### src/rtl/aes_key_expander.sv
// rtl/aes_key_expander.sv - AES-128 key schedule, one round key per clock, registered indexed read port
module aes_key_expander #(
  parameter int NUM_ROUNDS = 10,
  parameter int IDX_W      = 4
) (
  input  logic             HCLK,
  input  logic             HRESETn,
  input  logic [127:0]     keyWord,
  input  logic             key_load,
  input  logic [IDX_W-1:0] rk_index,
  output logic [127:0]     round_key,
  output logic             busy,
  output logic             keys_valid
);

  typedef enum logic [1:0] {IDLE, EXPAND, DONE} state_t;

  // Forward S-box, byte x lives at bits [(255-x)*8 +: 8]
  localparam logic [2047:0] SBOX = {
    128'h637c777bf26b6fc53001672bfed7ab76, 128'hca82c97dfa5947f0add4a2af9ca472c0,
    128'hb7fd9326363ff7cc34a5e5f171d83115, 128'h04c723c31896059a071280e2eb27b275,
    128'h09832c1a1b6e5aa0523bd6b329e32f84, 128'h53d100ed20fcb15b6acbbe394a4c58cf,
    128'hd0efaafb434d338545f9027f503c9fa8, 128'h51a3408f929d38f5bcb6da2110fff3d2,
    128'hcd0c13ec5f974417c4a77e3d645d1973, 128'h60814fdc222a908846eeb814de5e0bdb,
    128'he0323a0a4906245cc2d3ac629195e479, 128'he7c8376d8dd54ea96c56f4ea657aae08,
    128'hba78252e1ca6b4c6e8dd741f4bbd8b8a, 128'h703eb5664803f60e613557b986c11d9e,
    128'he1f8981169d98e949b1e87e9ce5528df, 128'h8ca1890dbfe6426841992d0fb054bb16
  };

  state_t       state_q, state_d;
  logic [3:0]   cnt_q, cnt_d;
  logic [127:0] rk_q [0:NUM_ROUNDS];
  logic [127:0] round_key_q;
  logic [127:0] prev_rk;
  logic [127:0] next_rk;
  logic [3:0]   prev_idx;
  logic [7:0]   rcon;
  logic [31:0]  rot_w, sub_w, temp_w;
  logic [31:0]  w0n, w1n, w2n, w3n;
  logic         load_ok;

  function automatic logic [7:0] sbox(input logic [7:0] x);
    return SBOX[{~x, 3'b000} +: 8];
  endfunction

  assign load_ok = key_load && (state_q != EXPAND);

  // State and round counter register
  always_ff @(posedge HCLK) begin
    if (!HRESETn) begin
      state_q <= IDLE;
      cnt_q   <= 4'd0;
    end else begin
      state_q <= state_d;
      cnt_q   <= cnt_d;
    end
  end

  // Next-state: a load is only honoured outside EXPAND; EXPAND runs until counter hits the last round
  always_comb begin
    state_d = state_q;
    cnt_d   = cnt_q;
    case (state_q)
      IDLE, DONE: begin
        if (key_load) begin
          state_d = EXPAND;
          cnt_d   = 4'd1;
        end
      end
      EXPAND: begin
        cnt_d = cnt_q + 4'd1;
        if (cnt_q == 4'(NUM_ROUNDS)) state_d = DONE;
      end
      default: state_d = IDLE;
    endcase
  end

  // Status outputs decoded from the registered state
  always_comb begin
    busy       = (state_q == EXPAND);
    keys_valid = (state_q == DONE);
  end

  // Round constant for the round currently being produced
  always_comb begin
    case (cnt_q)
      4'd1:    rcon = 8'h01;
      4'd2:    rcon = 8'h02;
      4'd3:    rcon = 8'h04;
      4'd4:    rcon = 8'h08;
      4'd5:    rcon = 8'h10;
      4'd6:    rcon = 8'h20;
      4'd7:    rcon = 8'h40;
      4'd8:    rcon = 8'h80;
      4'd9:    rcon = 8'h1b;
      4'd10:   rcon = 8'h36;
      default: rcon = 8'h00;
    endcase
  end

  // One key-schedule step from the previous round key
  always_comb begin
    prev_idx = cnt_q - 4'd1;
    prev_rk  = (prev_idx <= 4'(NUM_ROUNDS)) ? rk_q[prev_idx] : 128'h0;
    rot_w    = {prev_rk[23:0], prev_rk[31:24]};
    sub_w    = {sbox(rot_w[31:24]), sbox(rot_w[23:16]), sbox(rot_w[15:8]), sbox(rot_w[7:0])};
    temp_w   = sub_w ^ {rcon, 24'h0};
    w0n      = prev_rk[127:96] ^ temp_w;
    w1n      = prev_rk[95:64]  ^ w0n;
    w2n      = prev_rk[63:32]  ^ w1n;
    w3n      = prev_rk[31:0]   ^ w2n;
    next_rk  = {w0n, w1n, w2n, w3n};
  end

  // Round-key file: rk0 from the load, rk1..rk10 written one per EXPAND cycle
  always_ff @(posedge HCLK) begin
    if (!HRESETn) begin
      for (int i = 0; i <= NUM_ROUNDS; i++) rk_q[i] <= 128'h0;
    end else if (load_ok) begin
      rk_q[0] <= keyWord;
    end else if (state_q == EXPAND) begin
      rk_q[cnt_q] <= next_rk;
    end
  end

  // Registered read port; sees the file contents before this edge's write
  always_ff @(posedge HCLK) begin
    if (!HRESETn) begin
      round_key_q <= 128'h0;
    end else if (rk_index <= IDX_W'(NUM_ROUNDS)) begin
      round_key_q <= rk_q[rk_index];
    end else begin
      round_key_q <= 128'h0;
    end
  end

  assign round_key = round_key_q;

endmodule

### config.mk
export PLATFORM = asap7
export DESIGN_NAME = aes_key_expander
export DESIGN_NICKNAME = d
export VERILOG_FILES = /design/src/rtl/aes_key_expander.sv
export SDC_FILE = /design/constraint.sdc
export NUM_CORES = 2
export LEC_CHECK = 0
export BUFFER_PORTS_ARGS = -buffer_cell BUFx2_ASAP7_75t_R
export CORE_AREA = 1 1 72.2 72.4
export CORNER = BC
export DETAILED_ROUTE_END_ITERATION = 8
export DIE_AREA = 0 0 73.2 73.4
export GPL_TIMING_DRIVEN = 0
export PLACE_DENSITY_LB_ADDON = 0.3
export SYNTH_ARGS = -nofsm -noshare
export SYNTH_HDL_FRONTEND = slang
export SYNTH_SLANG_ARGS = --single-unit
### constraint.sdc
# times in ps, capacitances in fF
create_clock -name HCLK -period 660 [get_ports HCLK]
set_clock_uncertainty 20 [all_clocks]
set_input_delay 165 -clock HCLK [delete_from_list [all_inputs] [get_ports HCLK]]
set_output_delay 165 -clock HCLK [all_outputs]
set_load 1 [all_outputs]
==> metrics <==
Synth top area share 31.6%; drt pass-1 iters 7; worst-path maximum fanout 10; Seq pwr share 33.5%; Final TNS setup -35594 ps; DR iter-0 viols roughly 9000; P_sw 5.61 mW; starting density of the core 39.8%; gpl congestion a little under 0.9; Die X ~73 um; n_diodes 0; failing checks negative setup slack; CP max stage cell OA211x2; Max Fclk ~1.4 GHz; total power 15.7 mW; Power Internal 10.1 mW; H-Tree Depth 3; maximum vdd drop about 4.3 mV; Mean Syn Cell Area 0.119 um2; Ys Warns 1; total gr overflow 0; Post-Syn Nets 17119; Place WS -133 ps; Worst Setup Path Type flip-flop to flip-flop; Hold WS 14.4 ps; synthesized cell area roughly 2000 um2; CP max stage delay 65 ps; Final WS setup -69.1 ps; critical-path cell list INVx2, BUFx3, BUFx4f, BUFx3, BUFx6f, BUFx2, BUFx6f, BUFx2, OA211x2, OAI21x1, AO221x1, AO21x1, XOR2x2, AND3x1, AO21x1, OA21x2, OR3x1, BUFx3, OA21x2; Worst Hold Class flip-flop to flip-flop; total of max-cap violations 0; Root Driver BUFx16f; global route hottest layer M2; asr flop ratio synth 0%; M4 usage 26.6%; sequential area share after synthesis a little under a third; Synth Register Bits 2190; global-route wire length before repair 160000 um; status finished, violations left; Sw Share 35.8%; period utilization 110%; utilization after layout between 40 and 50%; GR Util M3 45.0%; Port Buffer Count 262; share of cells above drive strength 1 34.9%; Worst EP arrival ~810 ps; clk slew on worst S/H paths 17 ps; CP most frequent cell BUFx3; Layout Nets 17550; largest net degree at the start of global routing 26; via/cell ratio roughly 12; CTS Hold Bufs 0; combinational share of power 33.8%; minimum clock period approximately 730 ps; critical path endpoint category flip-flop; setup violators final 1480; Post-Syn Instances 16984; Ports approximately 270; fin. max-slew vios 0; Detailed Route WL 133000 um; average wire per standard cell 7.24 um; leakage power 1510 nW; antenna violation net count after detailed routing 0; RSZ-0062 raised after global routing true; drc violations 0; GRT Total Usage between 20% and 30%; vias in the first global route around 160k; required time of the critical path about 740 ps; top area cells in the synthesized netlist DFFHQNx1 32%, OA211x2 8.6%, AO21x1 8.5%; PwrDens about 7300 nW/um2; Max clock buf depth 4; Worst-Margin Slew 183 ps; CTS tree built; Num CTS Buffers 123; DR vias 220684; DIE HEIGHT 73.4 um; Netlist cell types between 50 and 60; P&R area growth vs syn 6.33%; Clock Sinks around 2200; clock latency on the worst-skew pair 121 ps; relative slew slack 42.8%; cell row count 264; Detail Placement HPWL 96000 um; Die Area ~5400 um2; Clock Power Share 32.7%; final hold vios 0; CP startpoint kind flip-flop; Core Area 5070 um2; grt M2 use 45.8%; Synth Flop Type DFFHQNx1; post-synth top area cell DFFHQNx1
-- routing by layer --
metal	up-vias	routed length [um]
M5	2424	17800
M2	111632	29200
M6	213	3760
M7	-	563
M4	10798	32400
M1	60764	-
M3	34853	48900
-- worst max-delay path, delay by kind of cell, from the launching register on --
kind / cells / cell delay [ps]
buf+inv: 9 / 259
simple gates: 2 / 49
flops: 1 / 53
xor+xnor: 1 / 36
compound gates: 7 / 189
-- synth_stat cells (all sizes together) (13+ instances only) --
master  number
BUF       1847
AO211       54
OA21      1019
AOI22      104
OR2         88
INV       1449
NAND2     1703
XOR2        49
AND5        13
XNOR2      128
AO221      408
OR4         93
AOI21      246
NOR2       262
AND3      1121
OR5         17
OA211     1489
AOI211      95
OA31        32
NOR3        32
AO22        75
AOI221      25
AND2       765
OA22        19
NAND3       25
AO32       291
AND4        86
OAI21      459
AO21      1960
DFFHQN    2190
OR3        778
OAI22       15
-- path summary, 6_finish.rpt --
kind / from / endpoint / slack (ps) / cells past startpoint
max: cnt_q[0] / rk_q[9][1] / -69 / 19
min: rk_q[15][73] / rk_q[15][73] / 14 / 1
max reg2reg: cnt_q[0] / rk_q[9][1] / -69 / 19
min reg2reg: rk_q[15][73] / rk_q[15][73] / 14 / 1
-- flip-flops by register name, summed over array words and instances, names as in the netlist --
| signal | cells |
|---|---|
| cnt_q | 4 |
| rcon | 8 |
| rk_q | 2048 |
| round_key | 128 |
| state_q | 2 |
-- area by class of cell --
cell class	count	area [um2]
repair buffers	313	24.6
clock buffers	183	64.8
flip-flops and latches	2190	639
clock inverters	36	5.63
multi-input cells	11498	1180
inverters	1449	63.5
well taps	794	23.2
plain buffers	1840	146
fillers	25904	2930
-- repair_timing --
action / in CTS / in global routing
pin swaps: 19 / 11
resized for setup: 342 / 88
gates cloned: 0 / 1
setup endpoints to repair: 1782 / 566
setup buffers: 30 / 20
-- logic make-up after synthesis --
family,Yosys count,synth area share [%]
AO/OA/AOI/OAI,6335,34.9
XOR/XNOR,177,1.42
adder cells (fa/ha/maj),3,0.0195
buffers and inverters,3296,9.98
flip-flops,2190,31.6
AND/OR/NAND/NOR,4983,22.0
-- metrics by stage --
| step | cells | instance area (um2) |
|---|---|---|
| floorplan | 16984 | 2020 |
| global placement | 18040 | 2060 |
| detailed placement | 18040 | 2060 |
| CTS | 18286 | 2140 |
| global route | 18303 | 2150 |
| finish | 18303 | 2150 |
-- layout by cell type (no fill, tap or decap), drive strengths merged, types with 75 or more instances in the layout --
| cell type | count |
|---|---|
| AOI22 | 104 |
| NAND2 | 1703 |
| OR2 | 88 |
| AO32 | 291 |
| OA211 | 1489 |
| AO22 | 75 |
| AND2 | 765 |
| AOI21 | 246 |
| INV | 1476 |
| AO221 | 408 |
| AND3 | 1121 |
| BUF | 2336 |
| AO21 | 1960 |
| NOR2 | 262 |
| OR3 | 778 |
| AND4 | 86 |
| DFFHQN | 2190 |
| OA21 | 1019 |
| AOI211 | 95 |
| OAI21 | 459 |
| XNOR2 | 128 |
| OR4 | 93 |
-- power groups by stage --
stage	clock network [mW]	registers, mW	logic [mW]
4_1_cts	4.98	5.25	4.91
6_report	5.12	5.24	5.30
5_1_grt	5.12	5.24	5.11
3_3_place_gp	0	5.41	4.84
2_1_floorplan	0	5.39	3.39
3_5_place_dp	0	5.41	4.84
(Power assumes the default switching activity.)
